File: src/rtl/ex_muldiv_unit.sv
// Iterative RV32M multiply/divide unit for the EX stage: shift-add multiply and
// restoring divide, one bit per cycle. Define MULDIV_FAST_MUL_EN for single-cycle multiplies.
module ex_muldiv_unit #(
    parameter int XLEN = 32,
    parameter int ITER = 32
) (
    input  logic            clk,
    input  logic            rst,
    input  logic [31:0]     EX_Instr,
    input  logic [XLEN-1:0] EX_RD1,
    input  logic [XLEN-1:0] EX_RD2,
    input  logic            EX_MulDiv_Valid,
    input  logic            EX_Flush,
    output logic            MD_Stall,
    output logic            MD_Busy,
    output logic            MD_Done,
    output logic [XLEN-1:0] MD_Result
);
    localparam int CW = $clog2(ITER);
    localparam logic [XLEN-1:0] MIN_NEG = {1'b1, {(XLEN-1){1'b0}}};

    typedef enum logic [1:0] {S_IDLE, S_CALC, S_DONE} state_t;

    state_t              r_state;
    logic [CW-1:0]       r_cnt;
    logic [2:0]          r_f3;
    logic                r_neg_a;
    logic                r_neg_b;
    logic [XLEN-1:0]     r_b;
    logic [2*XLEN-1:0]   r_acc;
    logic                r_done;
    logic [XLEN-1:0]     r_result;

    logic [2:0]          w_f3;
    logic                w_is_div_in;
    logic                w_sa_in;
    logic                w_sb_in;
    logic                w_neg_a_in;
    logic                w_neg_b_in;
    logic [XLEN-1:0]     w_abs_a;
    logic [XLEN-1:0]     w_abs_b;
    logic                w_start;
    logic                w_div0;
    logic                w_ovf;
    logic                w_special;
    logic [XLEN-1:0]     w_special_res;
    logic [XLEN:0]       w_sum;
    logic [2*XLEN-1:0]   w_mul_next;
    logic [XLEN:0]       w_rem_sh;
    logic [XLEN:0]       w_diff;
    logic [2*XLEN-1:0]   w_div_next;
    logic [2*XLEN-1:0]   w_step;
    logic [2*XLEN-1:0]   w_prod_fix;
    logic [XLEN-1:0]     w_quo;
    logic [XLEN-1:0]     w_rem;
    logic [XLEN-1:0]     w_fix_res;
    logic                w_unused;

    assign w_f3        = EX_Instr[14:12];
    assign w_is_div_in = w_f3[2];
    // rs1 is signed for MULH, MULHSU, DIV, REM; rs2 for MULH, DIV, REM
    assign w_sa_in     = (w_f3 == 3'b001) | (w_f3 == 3'b010) | (w_f3 == 3'b100) | (w_f3 == 3'b110);
    assign w_sb_in     = (w_f3 == 3'b001) | (w_f3 == 3'b100) | (w_f3 == 3'b110);
    assign w_neg_a_in  = w_sa_in & EX_RD1[XLEN-1];
    assign w_neg_b_in  = w_sb_in & EX_RD2[XLEN-1];
    assign w_abs_a     = w_neg_a_in ? -EX_RD1 : EX_RD1;
    assign w_abs_b     = w_neg_b_in ? -EX_RD2 : EX_RD2;
    assign w_unused    = ^{EX_Instr[31:15], EX_Instr[11:0]};

    assign w_start     = (r_state == S_IDLE) & EX_MulDiv_Valid & ~EX_Flush;
    assign w_div0      = w_is_div_in & (EX_RD2 == '0);
    assign w_ovf       = w_is_div_in & ~w_f3[0] & (EX_RD1 == MIN_NEG) & (&EX_RD2);
    assign w_special   = w_div0 | w_ovf;
    assign w_special_res = w_div0 ? (w_f3[1] ? EX_RD1 : '1)
                                  : (w_f3[1] ? '0 : MIN_NEG);

    // Multiply: acc = {partial_hi, multiplier}; add multiplicand and shift right
    assign w_sum      = {1'b0, r_acc[2*XLEN-1:XLEN]} + (r_acc[0] ? {1'b0, r_b} : '0);
    assign w_mul_next = {w_sum, r_acc[XLEN-1:1]};

    // Divide: acc = {remainder, dividend/quotient}; shift left, trial subtract
    assign w_rem_sh   = r_acc[2*XLEN-1:XLEN-1];
    assign w_diff     = w_rem_sh - {1'b0, r_b};
    assign w_div_next = w_diff[XLEN] ? {r_acc[2*XLEN-2:0], 1'b0}
                                     : {w_diff[XLEN-1:0], r_acc[XLEN-2:0], 1'b1};

    assign w_step     = r_f3[2] ? w_div_next : w_mul_next;
    assign w_prod_fix = (r_neg_a ^ r_neg_b) ? -w_mul_next : w_mul_next;
    assign w_quo      = (r_neg_a ^ r_neg_b) ? -w_div_next[XLEN-1:0] : w_div_next[XLEN-1:0];
    assign w_rem      = r_neg_a ? -w_div_next[2*XLEN-1:XLEN] : w_div_next[2*XLEN-1:XLEN];

    always_comb begin
        w_fix_res = w_prod_fix[2*XLEN-1:XLEN];
        case (r_f3)
            3'b000:         w_fix_res = w_prod_fix[XLEN-1:0];
            3'b100, 3'b101: w_fix_res = w_quo;
            3'b110, 3'b111: w_fix_res = w_rem;
            default:        w_fix_res = w_prod_fix[2*XLEN-1:XLEN];
        endcase
    end

`ifdef MULDIV_FAST_MUL_EN
    // Product modulo 2^(2*XLEN) is exact for every signedness mix
    logic [2*XLEN-1:0] w_fa;
    logic [2*XLEN-1:0] w_fb;
    logic [2*XLEN-1:0] w_fast_prod;
    logic [XLEN-1:0]   w_fast_res;
    assign w_fa        = {{XLEN{w_neg_a_in}}, EX_RD1};
    assign w_fb        = {{XLEN{w_neg_b_in}}, EX_RD2};
    assign w_fast_prod = w_fa * w_fb;
    assign w_fast_res  = (w_f3 == 3'b000) ? w_fast_prod[XLEN-1:0] : w_fast_prod[2*XLEN-1:XLEN];
`endif

    always_ff @(posedge clk or posedge rst) begin
        if (rst) begin
            r_state  <= S_IDLE;
            r_cnt    <= '0;
            r_f3     <= '0;
            r_neg_a  <= 1'b0;
            r_neg_b  <= 1'b0;
            r_b      <= '0;
            r_acc    <= '0;
            r_done   <= 1'b0;
            r_result <= '0;
        end else if (EX_Flush) begin
            r_state <= S_IDLE;
            r_cnt   <= '0;
            r_done  <= 1'b0;
        end else begin
            case (r_state)
                S_IDLE: begin
                    r_done <= 1'b0;
                    if (EX_MulDiv_Valid) begin
                        if (w_special) begin
                            r_result <= w_special_res;
                            r_done   <= 1'b1;
                            r_state  <= S_DONE;
                        end
`ifdef MULDIV_FAST_MUL_EN
                        else if (!w_is_div_in) begin
                            r_result <= w_fast_res;
                            r_done   <= 1'b1;
                            r_state  <= S_DONE;
                        end
`endif
                        else begin
                            r_f3    <= w_f3;
                            r_neg_a <= w_neg_a_in;
                            r_neg_b <= w_neg_b_in;
                            r_b     <= w_abs_b;
                            r_acc   <= {{XLEN{1'b0}}, w_abs_a};
                            r_cnt   <= '0;
                            r_state <= S_CALC;
                        end
                    end
                end
                S_CALC: begin
                    r_acc <= w_step;
                    r_cnt <= r_cnt + CW'(1);
                    if (r_cnt == CW'(ITER-1)) begin
                        r_result <= w_fix_res;
                        r_done   <= 1'b1;
                        r_state  <= S_DONE;
                    end
                end
                default: begin
                    r_done  <= 1'b0;
                    r_state <= S_IDLE;
                end
            endcase
        end
    end

    assign MD_Stall  = w_start | (r_state == S_CALC);
    assign MD_Busy   = (r_state != S_IDLE);
    assign MD_Done   = r_done;
    assign MD_Result = r_result;
endmodule

File: config.mk
export PLATFORM = ihp-sg13g2
export DESIGN_NAME = ex_muldiv_unit
export DESIGN_NICKNAME = d
export VERILOG_FILES = /design/src/rtl/ex_muldiv_unit.sv
export SDC_FILE = /design/constraint.sdc
export NUM_CORES = 1
export LEC_CHECK = 0
export ABC_AREA = 0
export ABC_CLOCK_PERIOD_IN_PS = 5000
export CELL_PAD_IN_SITES_DETAIL_PLACEMENT = 1
export CELL_PAD_IN_SITES_GLOBAL_PLACEMENT = 1
export CORE_MARGIN = 35
export CORE_UTILIZATION = 35
export DETAILED_ROUTE_END_ITERATION = 16
export DONT_BUFFER_PORTS = 1
export GPL_TIMING_DRIVEN = 1
export MAX_ROUTING_LAYER = Metal4
export PLACE_DENSITY = 0.65
export SYNTH_ARGS = -nofsm -noshare
export SYNTH_HDL_FRONTEND = slang
export SYNTH_SLANG_ARGS = --single-unit
File: constraint.sdc
create_clock -name clk -period 5 [get_ports clk]
set_input_delay 0.5 -clock clk [delete_from_list [all_inputs] [get_ports clk]]
set_output_delay 0.5 -clock clk [all_outputs]
set_load 0.01 [all_outputs]
==> results.txt, run 1 <==
By instance count, the cell type seen most on the critical path is sg13g2_o21ai_1. The area used by sequential logic in the layout is just under 0.007 mm^2. The worst-skew pair later-pin latency is about 310 ps.

The average wire per cell in the routed design is 35.20 um. The first detailed-routing pass took 5 iterations. The final cell utilization of the core came out at 37.20%. After clock tree synthesis, the repair step resized 0 gates.

The number of antenna violations at the first check in global routing is 1. Summing the sequential cell areas from Yosys gives 22.40% of the chip area. The cell sitting at the root of the clock tree is a sg13g2_buf_16. The net count of the mapped netlist came out at approximately 2700. The distinct cell type count of the synthesized netlist came out at 33. The total global-route track usage is 12.12%. By area the synthesized netlist is led by sg13g2_dfrbpq_1, sg13g2_o21ai_1, sg13g2_xnor2_1. From left edge to right edge, the die measures 366.8 um. Across the run, the number of max-cap violations was 0. The maximum clock skew at final layout came out at approximately 10 ps.

For this run, design rule violations remaining after detail routing come to 0. The signal on the critical path passes through nor2b_1, o21ai_1, nor4_1, nand3_1, a21oi_1, o21ai_1, mux2_1, nand2_1, nor3_1, xnor2_1, nand4_1, nor4_2, and4_1, nor3_1, a21o_1, a221oi_1, o21ai_1. Summed over all nets, the half-perimeter wirelength after detailed placement is about 75000 um. The number of failing hold endpoints at the final stage is 0. The number of nets still failing antenna checks after routing came out at 0.

The flow ran to the end, but the final reports show violations. The quantity of I/O buffers inserted on ports came out at 0. The first global-routing pass estimated about 140000 um of wire. The count of filler cells inserted in the layout came out at 6475. The shortest period the worst path allows is between 4000 and 5000 ps.

sg13g2_dfrbpq_1 takes more of the synthesized area than any other cell. The final reports fail on max-fanout violations. The buffer levels on the longest clock path came out at 3. The wire length reported by the detailed router came out at about 91000 um.

The post-cts hold buffer count came out at 0. The maximum cell stage delay along the critical path came out at between 300 and 400 ps. The number of DRC markers after the initial detailed-route iteration is roughly 1200. The worst slew margin relative to its limit came out at roughly 73%. The number of synthesized register bits is 141.

The commonest register cell after synthesis is sg13g2_dfrbpq_1. The via count of the first global-routing pass came to around 19000. The deepest level of the CTS H-tree came out at 5. Data arrives at the worst endpoint at between 4000 and 5000 ps.

Setup repair after global routing left no endpoint under its margin. The floorplan core area came out at approximately 0.086 mm^2. The largest individual stage delay along the critical path comes from the cell sg13g2_mux2_1. Entering global routing, the biggest net connects 17 pins. The area of combinational cells with multiple inputs is approximately 0.021 mm^2. The final setup violation count is 0. The static leakage is roughly 3300 nW. The final clock period utilization by the worst path is ~87%.

sg13g2_o21ai_1 is the most common cell in the netlist. The via count of the routed design is approximately 18000. approximately 140 I/O pins were placed. Synthesis produced a netlist whose cell count is roughly 2600.

By startpoint and endpoint, the worst setup path is classified as flop to flop. The total count of max-transition violations in the final report came out at 0. The required time at the endpoint of the critical path came out at a little over 5000 ps. The kind of end point of the critical path is a flop. TritonCTS built the clock tree. For this design, the sink count on the clock tree is between 100 and 150. The height of the die is 366.8 um.

The average footprint of a synthesized cell is 11.74 um^2. The sort of element at the start of the critical path is a flop. The area overhead of the layout relative to synthesis came out at 4.166%. Across the placement rows, the number of tap cells is 0. After synthesis, the most frequently instantiated cells are sg13g2_o21ai_1, sg13g2_nand2_1, sg13g2_buf_1. The initial core utilization is 35.71%. The number of max-fanout violations in the final report came to 1. The maximum net fanout on the critical path came out at 7.

At the end of the flow, the number of nets in the layout was between 2000 and 3000. The worst-case vdd ir drop came out at around 9.5 mV. The number of setup buffers added after CTS came out at 0. After synthesis, the largest area contributor takes up 22.40% of total cell area.

The tightest min-delay check is of the input port to flop type. The overall die area is 0.1346 mm^2. The fraction of layout cells with a size suffix above 1 is roughly 2.4%.

The highest clock rate came out at around 230 MHz. The number of warning messages in the yosys log is 1. Routability-driven placement finished with a final weighted congestion of about 0.63. The area of the mapped netlist is roughly 0.031 mm^2.

The vias per cell is roughly 7. For this design the ratio of total power to cell area is around 210 mW/mm^2. The total negative slack is 0 ps. The floorplan has a little under 80 rows. After clock tree synthesis, the clock-pin slew on the worst setup and hold paths is 20 ps.

The sum of overflow across all layers after global routing is 0. The number of clock buffers inserted by TritonCTS came out at 49. The pin slew with the least headroom to its limit came out at 676.7 ps.
==> registers in the layout, summed over array words and instances, names as in the netlist <==
| name | flops |
|---|---|
| r_acc | 64 |
| r_neg_b | 1 |
| r_b | 32 |
| r_cnt | 5 |
| r_state | 2 |
| r_neg_a | 1 |
| MD_Done | 1 |
| MD_Result | 32 |
| r_f3 | 3 |
==> layer usage <==
| layer | GRT usage, % | wire [um] | vias to the layer above |
|---|---|---|---|
| Metal5 | - | 0 | - |
| Metal4 | 0.3597 | 3987 | 0 |
| Metal3 | 13.77 | 39540 | 507 |
| Metal2 | 21.83 | 47610 | 8838 |
| Metal1 | - | - | 8926 |
==> final timing paths <==
path	cells after the start	start	slack (ps)	end
min in group asynchronous	1	rst	400	r_cnt[3]$_DFFE_PP0P_
max reg2reg	17	r_acc[36]$_DFFE_PP0P_	660	MD_Result[26]$_DFFE_PP0P_
min	2	EX_Instr[14]	300	r_f3[2]$_DFFE_PP0P_
max	17	r_acc[36]$_DFFE_PP0P_	660	MD_Result[26]$_DFFE_PP0P_
max in group asynchronous	6	rst	3290	r_acc[32]$_DFFE_PP0P_
min reg2reg	2	r_b[11]$_DFFE_PP0P_	310	r_b[11]$_DFFE_PP0P_
==> critical path: cells and delay by family, from the launching register on <==
family,cells,cell delay [ps]
AO/OA/AOI/OAI,6,1170
multiplexers,1,370
AND/OR/NAND/NOR,9,2080
flip-flops,1,270
XOR/XNOR,1,310
==> layout make-up <==
cell class                      instances  area share [%]
Clock buffer                           49           6.920
Inverter                               84           1.423
Antenna cell                            5         0.08473
Clock inverter                         13          0.2203
Multi-Input combinational cell       2051           64.27
Sequential cell                       141           21.50
Timing Repair Buffer                  246           5.575
==> through the flow <==
step / instances / area [um^2] / hold WS, ps / setup slack, ps / power (mW)
floorplan: 2626 / 30840 / 278.1 / 1561 / 4.157
global placement: 2522 / 29800 / 292.1 / 691.6 / 4.796
detailed placement: 2522 / 29800 / 301.7 / 602.4 / 4.886
CTS: 2584 / 32090 / 269.4 / 622.8 / 6.879
global route: 2589 / 32120 / 271.3 / 176.3 / 7.302
finish: 2589 / 32120 / 300.6 / 657.9 / 6.901
==> cells by family (layout without fill, tap and decap cells) <==
group,Yosys count,count (layout),synth area share (%)
other,0,5,0
xor gates and xnor gates,282,282,13.28
muxes,28,28,1.648
AOI/OAI and AO/OA,713,713,23.01
and+or+nand+nor,1028,1028,29.02
buffers and inverters,434,392,10.65
DFF,141,141,22.40
==> placed cells by master, fill, tap and decap left out <==
cell              count
sg13g2_dfrbpq_1     141
sg13g2_nor3_1        53
sg13g2_nand3_1       58
sg13g2_a22oi_1       35
sg13g2_buf_2          3
sg13g2_a21oi_1      179
sg13g2_buf_16        49
sg13g2_nand2b_1      83
sg13g2_o21ai_1      384
sg13g2_nor4_1        47
sg13g2_nor2b_1       43
sg13g2_antennanp      5
sg13g2_xor2_1        95
sg13g2_xnor2_1      187
sg13g2_nand4_1       44
sg13g2_nor4_2         5
sg13g2_and2_1        42
sg13g2_nand3b_1      11
sg13g2_and3_2         1
sg13g2_nor2b_2        2
sg13g2_or3_1         23
sg13g2_nand2_1      323
sg13g2_nor3_2         3
sg13g2_inv_1         97
sg13g2_or4_1         14
sg13g2_mux2_1        28
sg13g2_and3_1        21
sg13g2_buf_1        243
sg13g2_or2_1         29
sg13g2_a221oi_1      81
sg13g2_and4_1        11
sg13g2_nor2_1       215
sg13g2_a21o_1        34
==> report_power, final <==
group | internal (mW) | switching (mW) | total, mW
Combinational | 1.04 | 1.88 | 2.92
Clock | 1.43 | 0.542 | 1.97
Sequential | 1.78 | 0.225 | 2.01
(Power assumes the default switching activity.)
==> run 2, diff against run 1 <==
CAP_MARGIN = 20   (was unset)
GPL_ROUTABILITY_DRIVEN = 0   (was unset)
PLACE_DENSITY = 0.67   (was 0.65)
==> results.txt, run 2 (synthesis results as in run 1) <==
The wire length of the first global-routing pass is 135000 um (was 137900 um). The number of clock buffers inserted by TritonCTS came out at 49 (unchanged). The flip-flop count of the largest register, all copies and words added is 64 (unchanged). The final setup violation count is 0 (unchanged). RSZ-0062 raised after global routing: no (unchanged).

The number of DRC markers after the initial detailed-route iteration came out at 1176 (was 1182). The post-cts sizing count came to 0 (unchanged). The total clock sinks came out at 141 (unchanged).

The vias per cell is 7.079 (was 7.057). The x dimension of the die came out at 366.8 um (unchanged). The register containing the most flip-flops in the final layout is r_acc (unchanged).

The net count reported at finish came out at 2671 (was 2673). The area used by sequential logic in the layout is 0.006907 mm^2 (unchanged). The maximum clock skew at final layout is 38.82 ps (was 10.44 ps).

The pin slew with the least headroom to its limit is 704.3 ps (was 676.7 ps). The arrival time at the worst endpoint came to 4530 ps (was 4520 ps). The maximum net fanout on the critical path came to 8 (was 7). The critical path depth was 18 (was 17). The via count of the routed design is 18280 (was 18270). The detailed placer's ending HPWL came to 74270 um (was 74920 um). The fraction of layout cells with a size suffix above 1 was 2.440% (was 2.438%). The cell at the root of the clock tree is sg13g2_buf_16 (unchanged). The worst-skew pair later-pin latency is 320 ps (was 310 ps).

The count of filler cells inserted in the layout came to 6517 (was 6475). The number of top-level design ports is 135 (unchanged). The worst-case setup slack after placement came out at 661.6 ps (was 602.4 ps). The power per unit of standard cell area is 215.1 mW/mm^2 (was 214.9 mW/mm^2). The number of antenna violations at the first check in global routing is 1 (unchanged). The overall die area is 0.1346 mm^2 (unchanged). The family with the most delay on the worst path is simple AND/OR/NAND/NOR gates (unchanged). The area overhead of the layout relative to synthesis was 4.031% (was 4.166%). The required time at the endpoint of the critical path is 5150 ps (was 5180 ps).

The total buffers and inverters traversed by the critical path came out at 1 (was 0). The kind of end point of the critical path is a flop (unchanged). The worst slew margin relative to its limit is 71.91% (was 73.01%).

The quantity of I/O buffers inserted on ports came out at 0 (unchanged). The average wire per cell in the routed design came to 34.95 um (was 35.20 um). Top library cells by usage in the layout, fill and taps aside: sg13g2_o21ai_1, sg13g2_nand2_1, sg13g2_buf_1 (unchanged). The total negative slack is 0 ps (unchanged). The deepest level of the CTS H-tree came to 5 (unchanged). Result of the run: finished with violations (unchanged). The buffer levels on the longest clock path is 3 (unchanged).

The number of setup buffers added after CTS is 0 (unchanged). The depth of the worst register-to-register path was 18 (was 17). The wire length reported by the detailed router is 90240 um (was 91140 um).

The maximum cell stage delay along the critical path came out at 340 ps (was 370 ps). The setup slack after layout is 624.4 ps (was 657.9 ps). The total global-route track usage came out at 11.83% (was 12.12%).

The tapcell count came out at 0 (unchanged). The largest net degree at the start of global routing is 17 (unchanged). The height of the die is 366.8 um (unchanged). Critical path cell sequence: nor2b_1, o21ai_1, nor4_1, nand3_1, a21oi_1, o21ai_1, mux2_1, nand2_1, buf_1, mux2_1, nor3_2, nand4_1, nor4_2, nand3_1, or2_1, nor3_1, o21ai_1, a221oi_1 (was nor2b_1, o21ai_1, nor4_1, nand3_1, a21oi_1, o21ai_1, mux2_1, nand2_1, nor3_1, xnor2_1, nand4_1, nor4_2, and4_1, nor3_1, a21o_1, a221oi_1, o21ai_1). The highest clock rate came out at 228.5 MHz (was 230.3 MHz). The most common cell after layout, fill and taps aside is sg13g2_o21ai_1 (unchanged).

The clock slew seen by the registers of the worst setup and hold paths came to 20 ps (about the same). The shortest period the worst path allows is 4376 ps (was 4342 ps). The final clock period utilization by the worst path is 87.51% (was 86.84%). The type of the tightest min-delay check was flop to flop (was input port to flop). The number of max-fanout violations in the final report came to 1 (unchanged).

The via count of the first global-routing pass was 18300 (was 18590). The CTS tree was done (unchanged). The total inserted antenna cells is 0 (was 5). The number of failing hold endpoints at the final stage is 0 (unchanged).

The routed length on Metal4 came to 3655 um (was 3987 um). The floorplan core area is 0.08634 mm^2 (unchanged). The instance count along the most critical hold path is 2 (unchanged).

The sort of element at the start of the critical path is a flop (unchanged). The initial core utilization is 35.71% (unchanged). The cell occurring most often along the worst timing path was sg13g2_o21ai_1 (unchanged).

Violations in the final reports: max-fanout violations (unchanged). The area of combinational cells with multiple inputs is 0.02064 mm^2 (unchanged). The reg-to-reg setup timing slack is 620 ps (was 660 ps). The sum of overflow across all layers after global routing came out at 0 (unchanged). The kind of critical path is flop to flop (unchanged).

The number of rows created at floorplan came to 77 (unchanged). The number of remaining DRC errors is 0 (unchanged). The number of max-capacitance violations reported is 0 (unchanged). The number of nets still failing antenna checks after routing came to 0 (unchanged). The post-cts hold buffer count is 0 (unchanged).

The static leakage is 3276 nW (was 3290 nW). The highest-delay cell along the critical path was sg13g2_nand2_1 (was sg13g2_mux2_1). The Metal3 wire length is 39770 um (was 39540 um). The worst-case vdd ir drop came out at 5.102 mV (was 9.534 mV). The total count of max-transition violations in the final report came out at 0 (unchanged). The number of optimization iterations in the first detailed-route pass came out at 6 (was 5).

The wire length the detailed router placed on Metal2 came out at 46820 um (was 47610 um).
==> run 2: final cells by class <==
class,count,area share [%]
sequential,141,21.53
inverter,84,1.425
clock buffer,49,6.929
clock inverter,13,0.2206
timing repair buffer,244,5.537
multi-input combinational,2051,64.36
==> run 2: final timing paths <==
kind | endpoint | startpoint
hold reg to reg | r_cnt[1]$_DFFE_PP0P_ | r_cnt[1]$_DFFE_PP0P_
max in group asynchronous | MD_Result[8]$_DFFE_PP0P_ | rst
min in group asynchronous | r_acc[62]$_DFFE_PP0P_ | rst
hold / removal | r_cnt[1]$_DFFE_PP0P_ | r_cnt[1]$_DFFE_PP0P_
setup reg to reg | MD_Result[31]$_DFFE_PP0P_ | r_b[5]$_DFFE_PP0P_
setup / recovery | MD_Result[31]$_DFFE_PP0P_ | r_b[5]$_DFFE_PP0P_
==> run 2: per-stage QoR <==
stage / total power, mW / hold slack (ps) / util (%) / cell area [um^2] / instances
after floorplan: 4.157 / 278.1 / - / 30840 / 2626
after global placement: 4.783 / 293.1 / 34.50 / 29790 / 2520
after detailed placement: 4.873 / 301.8 / 34.50 / 29790 / 2520
after CTS: 6.869 / 264.8 / 37.15 / 32080 / 2582
after global routing: 7.296 / 145.7 / 37.15 / 32080 / 2582
final: 6.900 / 306.3 / 37.15 / 32080 / 2582
==> run 2: tightest hold or removal path, cell delays in order, from the launching register on <==
cell and delay, ps:
sg13g2_dfrbpq_1 190, sg13g2_a21oi_1 50, sg13g2_a21oi_1 30
==> run 2: where the power goes <==
part,total [mW],switching [mW],internal [mW]
registers,2.01,0.226,1.78
clock network,1.97,0.543,1.43
logic,2.92,1.87,1.05
total,6.90,2.64,4.25
==> run 2: layer usage <==
metal / vias up / GRT usage, % / part of all wire (%)
Metal2: 8844 / 21.44 / 52
Metal3: 533 / 13.43 / 44
Metal4: 0 / 0.2440 / 4.1
Metal1: 8900 / - / -
Metal5: - / - / 0
==> run 3, diff against run 2 <==
REMOVE_ABC_BUFFERS = 1   (was unset)
==> results.txt, run 3 (synthesis results as in run 1) <==
The end point of the worst hold path is r_b[11]$_DFFE_PP0P_ (was r_cnt[1]$_DFFE_PP0P_). The final clock period utilization by the worst path is 91.95% (was 87.51%). The power per unit of standard cell area came to 212.7 mW/mm^2 (was 215.1 mW/mm^2). The kind of critical path is flop to flop (unchanged). The fraction of layout cells with a size suffix above 1 came out at 2.478% (was 2.440%).

The deepest level of the CTS H-tree came to 5 (unchanged). The average wire per cell in the routed design is 33.48 um (was 34.95 um). The CTS tree is done (unchanged). The required time at the endpoint of the critical path is 5160 ps (was 5150 ps). The cell at the root of the clock tree is sg13g2_buf_16 (unchanged).

The wire length of the first global-routing pass is 129900 um (was 135000 um). The kind of end point of the critical path was a flop (unchanged). The highest clock rate came out at 217.5 MHz (was 228.5 MHz).

The arrival time at the worst endpoint came to 4760 ps (was 4530 ps). The wire length reported by the detailed router was 86470 um (was 90240 um). The total negative slack came out at 0 ps (unchanged). The total count of max-transition violations in the final report is 0 (unchanged). The register share of total power came out at 29.4% (was 29.1%). The flip-flop count of the largest register, all copies and words added came out at 64 (unchanged). The type of the tightest min-delay check was flop to flop (unchanged). The number of max-fanout violations in the final report came to 1 (unchanged). Top library cells by usage in the layout, fill and taps aside: sg13g2_o21ai_1, sg13g2_nand2_1, sg13g2_buf_1 (unchanged). The depth of the worst register-to-register path is 25 (was 18). The clock slew seen by the registers of the worst setup and hold paths came out at 20 ps (about the same). The static leakage came out at 3277 nW (was 3276 nW). The net count reported at finish came out at 2672 (was 2671). The via count of the routed design came out at 17940 (was 18280).

The number of top-level design ports is 135 (unchanged). The sum of overflow across all layers after global routing came out at 0 (unchanged). The pin slew with the least headroom to its limit came out at 685.1 ps (was 704.3 ps). The total clock sinks came to 141 (unchanged).

The via count of the first global-routing pass came out at 18120 (was 18300). The worst-case vdd ir drop came to 3.767 mV (was 5.102 mV). The number of nets still failing antenna checks after routing was 0 (unchanged). The Metal3 wire length came out at 39890 um (was 39770 um). The combinational share of power came out at 41.8% (was 42.3%). The shortest period the worst path allows is 4598 ps (was 4376 ps).

The largest net degree at the start of global routing came to 17 (unchanged). The number of antenna violations at the first check in global routing came to 0 (was 1). The height of the die was 366.8 um (unchanged). The final setup violation count came out at 0 (unchanged). The number of rows created at floorplan is 77 (unchanged). The reg-to-reg setup timing slack came out at 400 ps (was 620 ps). The area used by sequential logic in the layout was 0.006907 mm^2 (unchanged). The number of DRC markers after the initial detailed-route iteration came out at 1167 (was 1176). The maximum clock skew at final layout came out at 23.15 ps (was 38.82 ps).

The switching fraction of total power is 37.59% (was 38.29%). The share of total power in the clock network is 28.8% (was 28.6%). The area overhead of the layout relative to synthesis is 4.060% (was 4.031%). The most common cell after layout, fill and taps aside is sg13g2_o21ai_1 (unchanged). The vias per cell is 6.947 (was 7.079). The wire length the detailed router placed on Metal2 was 43620 um (was 46820 um). The area of combinational cells with multiple inputs is 0.02064 mm^2 (unchanged). The critical hold path startpoint was r_b[11]$_DFFE_PP0P_ (was r_cnt[1]$_DFFE_PP0P_). Violations in the final reports: max-fanout violations (unchanged). The tapcell count is 0 (unchanged). The initial core utilization is 35.71% (unchanged). The worst-skew pair later-pin latency is 320 ps (about the same). The total inserted antenna cells is 0 (unchanged).

The buffer levels on the longest clock path is 3 (unchanged). The number of optimization iterations in the first detailed-route pass is 5 (was 6). The number of failing hold endpoints at the final stage is 0 (unchanged). The switching power summed over all nets is 2.565 mW (was 2.642 mW).

The routed length on Metal4 was 2957 um (was 3655 um). Result of the run: finished with violations (unchanged). The maximum net fanout on the critical path is 8 (unchanged). The final cell utilization of the core came out at 37.16% (was 37.15%). The post-cts sizing count is 0 (unchanged). The detailed placer's ending HPWL is 71630 um (was 74270 um).

The internal power contribution was 4.256 mW (was 4.255 mW). The count of filler cells inserted in the layout came out at 6508 (was 6517). The register containing the most flip-flops in the final layout is r_acc (unchanged). RSZ-0062 raised after global routing: no (unchanged). The worst slew margin relative to its limit was 72.68% (was 71.91%). The sort of element at the start of the critical path is a flop (unchanged). The number of setup buffers added after CTS is 0 (unchanged). The capture point of the worst reg-to-reg path is MD_Result[31]$_DFFE_PP0P_ (unchanged).

The x dimension of the die came to 366.8 um (unchanged). The floorplan core area is 0.08634 mm^2 (unchanged). The total global-route track usage is 11.33% (was 11.83%).

The launching point of the worst reg2reg path is r_acc[0]$_DFFE_PP0P_ (was r_b[5]$_DFFE_PP0P_). The number of clock buffers inserted by TritonCTS is 49 (unchanged). The quantity of I/O buffers inserted on ports is 0 (unchanged). The instance count along the most critical hold path was 2 (unchanged). The number of max-capacitance violations reported came out at 0 (unchanged).

The overall die area is 0.1346 mm^2 (unchanged). The number of remaining DRC errors is 0 (unchanged). The post-cts hold buffer count came out at 0 (unchanged).
-- run 3: cell types whose count changed in the layout (fill, tap and decap cells not counted), sizes merged --
| cell | previous run | this run |
|---|---|---|
| buf | 293 | 294 |
-- run 3: routing by layer --
layer | GRT usage [%] | vias up | part of all wire, %
Metal4 | 0.1314 | 0 | 3.4
Metal5 | - | - | 0
Metal3 | 13.67 | 524 | 46
Metal2 | 19.62 | 8516 | 50
Metal1 | - | 8904 | -
-- run 3: critical path, stage by stage, from the launching register on --
cell and delay [ps]:
sg13g2_dfrbpq_1 270, sg13g2_buf_1 210, sg13g2_buf_1 200, sg13g2_buf_1 200
sg13g2_buf_1 200, sg13g2_buf_1 200, sg13g2_buf_1 220, sg13g2_buf_1 200
sg13g2_buf_1 220, sg13g2_and2_1 180, sg13g2_xnor2_1 100, sg13g2_nor3_1 160
sg13g2_nand2_1 90, sg13g2_or4_1 180, sg13g2_a21oi_1 80, sg13g2_or3_1 150
sg13g2_nand4_1 140, sg13g2_nand4_1 100, sg13g2_buf_1 180, sg13g2_nor2_1 80
sg13g2_nor3_1 120, sg13g2_nand4_1 330, sg13g2_nor3_2 160, sg13g2_mux2_1 190
sg13g2_a221oi_1 180, sg13g2_a221oi_1 110
-- run 3: per-stage QoR --
step	power [mW]	setup WS, ps	instances	instance area (um^2)	hold WS [ps]
after CTS	6.807	540.5	2583	32090	245.1
after floorplan	3.962	631.0	2276	28010	278.1
after global routing	7.225	70.50	2583	32090	239.1
after global placement	4.720	642.7	2521	29790	290.6
final	6.824	402.4	2583	32090	302.7
after detailed placement	4.819	550.3	2521	29790	297.8
-- run 3: worst max-delay path by stage --
stage / start / to / slack [ps] / cells past startpoint
3_5_place_dp: r_acc[0]$_DFFE_PP0P_ / MD_Result[31]$_DFFE_PP0P_ / 550 / 25
4_1_cts: r_acc[0]$_DFFE_PP0P_ / MD_Result[31]$_DFFE_PP0P_ / 540 / 25
6_report: r_acc[0]$_DFFE_PP0P_ / MD_Result[31]$_DFFE_PP0P_ / 400 / 25
5_1_grt: r_acc[0]$_DFFE_PP0P_ / MD_Result[31]$_DFFE_PP0P_ / 70 / 25
3_3_place_gp: r_acc[0]$_DFFE_PP0P_ / MD_Result[31]$_DFFE_PP0P_ / 640 / 25
2_1_floorplan: r_acc[0]$_DFFE_PP0P_ / MD_Result[31]$_DFFE_PP0P_ / 630 / 17
-- run 3: layout make-up --
type,instances,area share [%]
Multi-Input combinational cell,2051,64.34
Sequential cell,141,21.53
Clock buffer,49,6.927
Timing Repair Buffer,245,5.564
Inverter,84,1.425
Clock inverter,13,0.2205
-- run 3: power by group through the flow --
| stage | Sequential [mW] | Clock [mW] | Combinational, mW |
|---|---|---|---|
| finish | 2.01 | 1.96 | 2.85 |
| floorplan | 2.06 | 0 | 1.90 |
| global placement | 2.01 | 0 | 2.71 |
| CTS | 2.01 | 1.98 | 2.82 |
| detailed placement | 2.01 | 0 | 2.80 |
| global route | 2.04 | 2.04 | 3.15 |
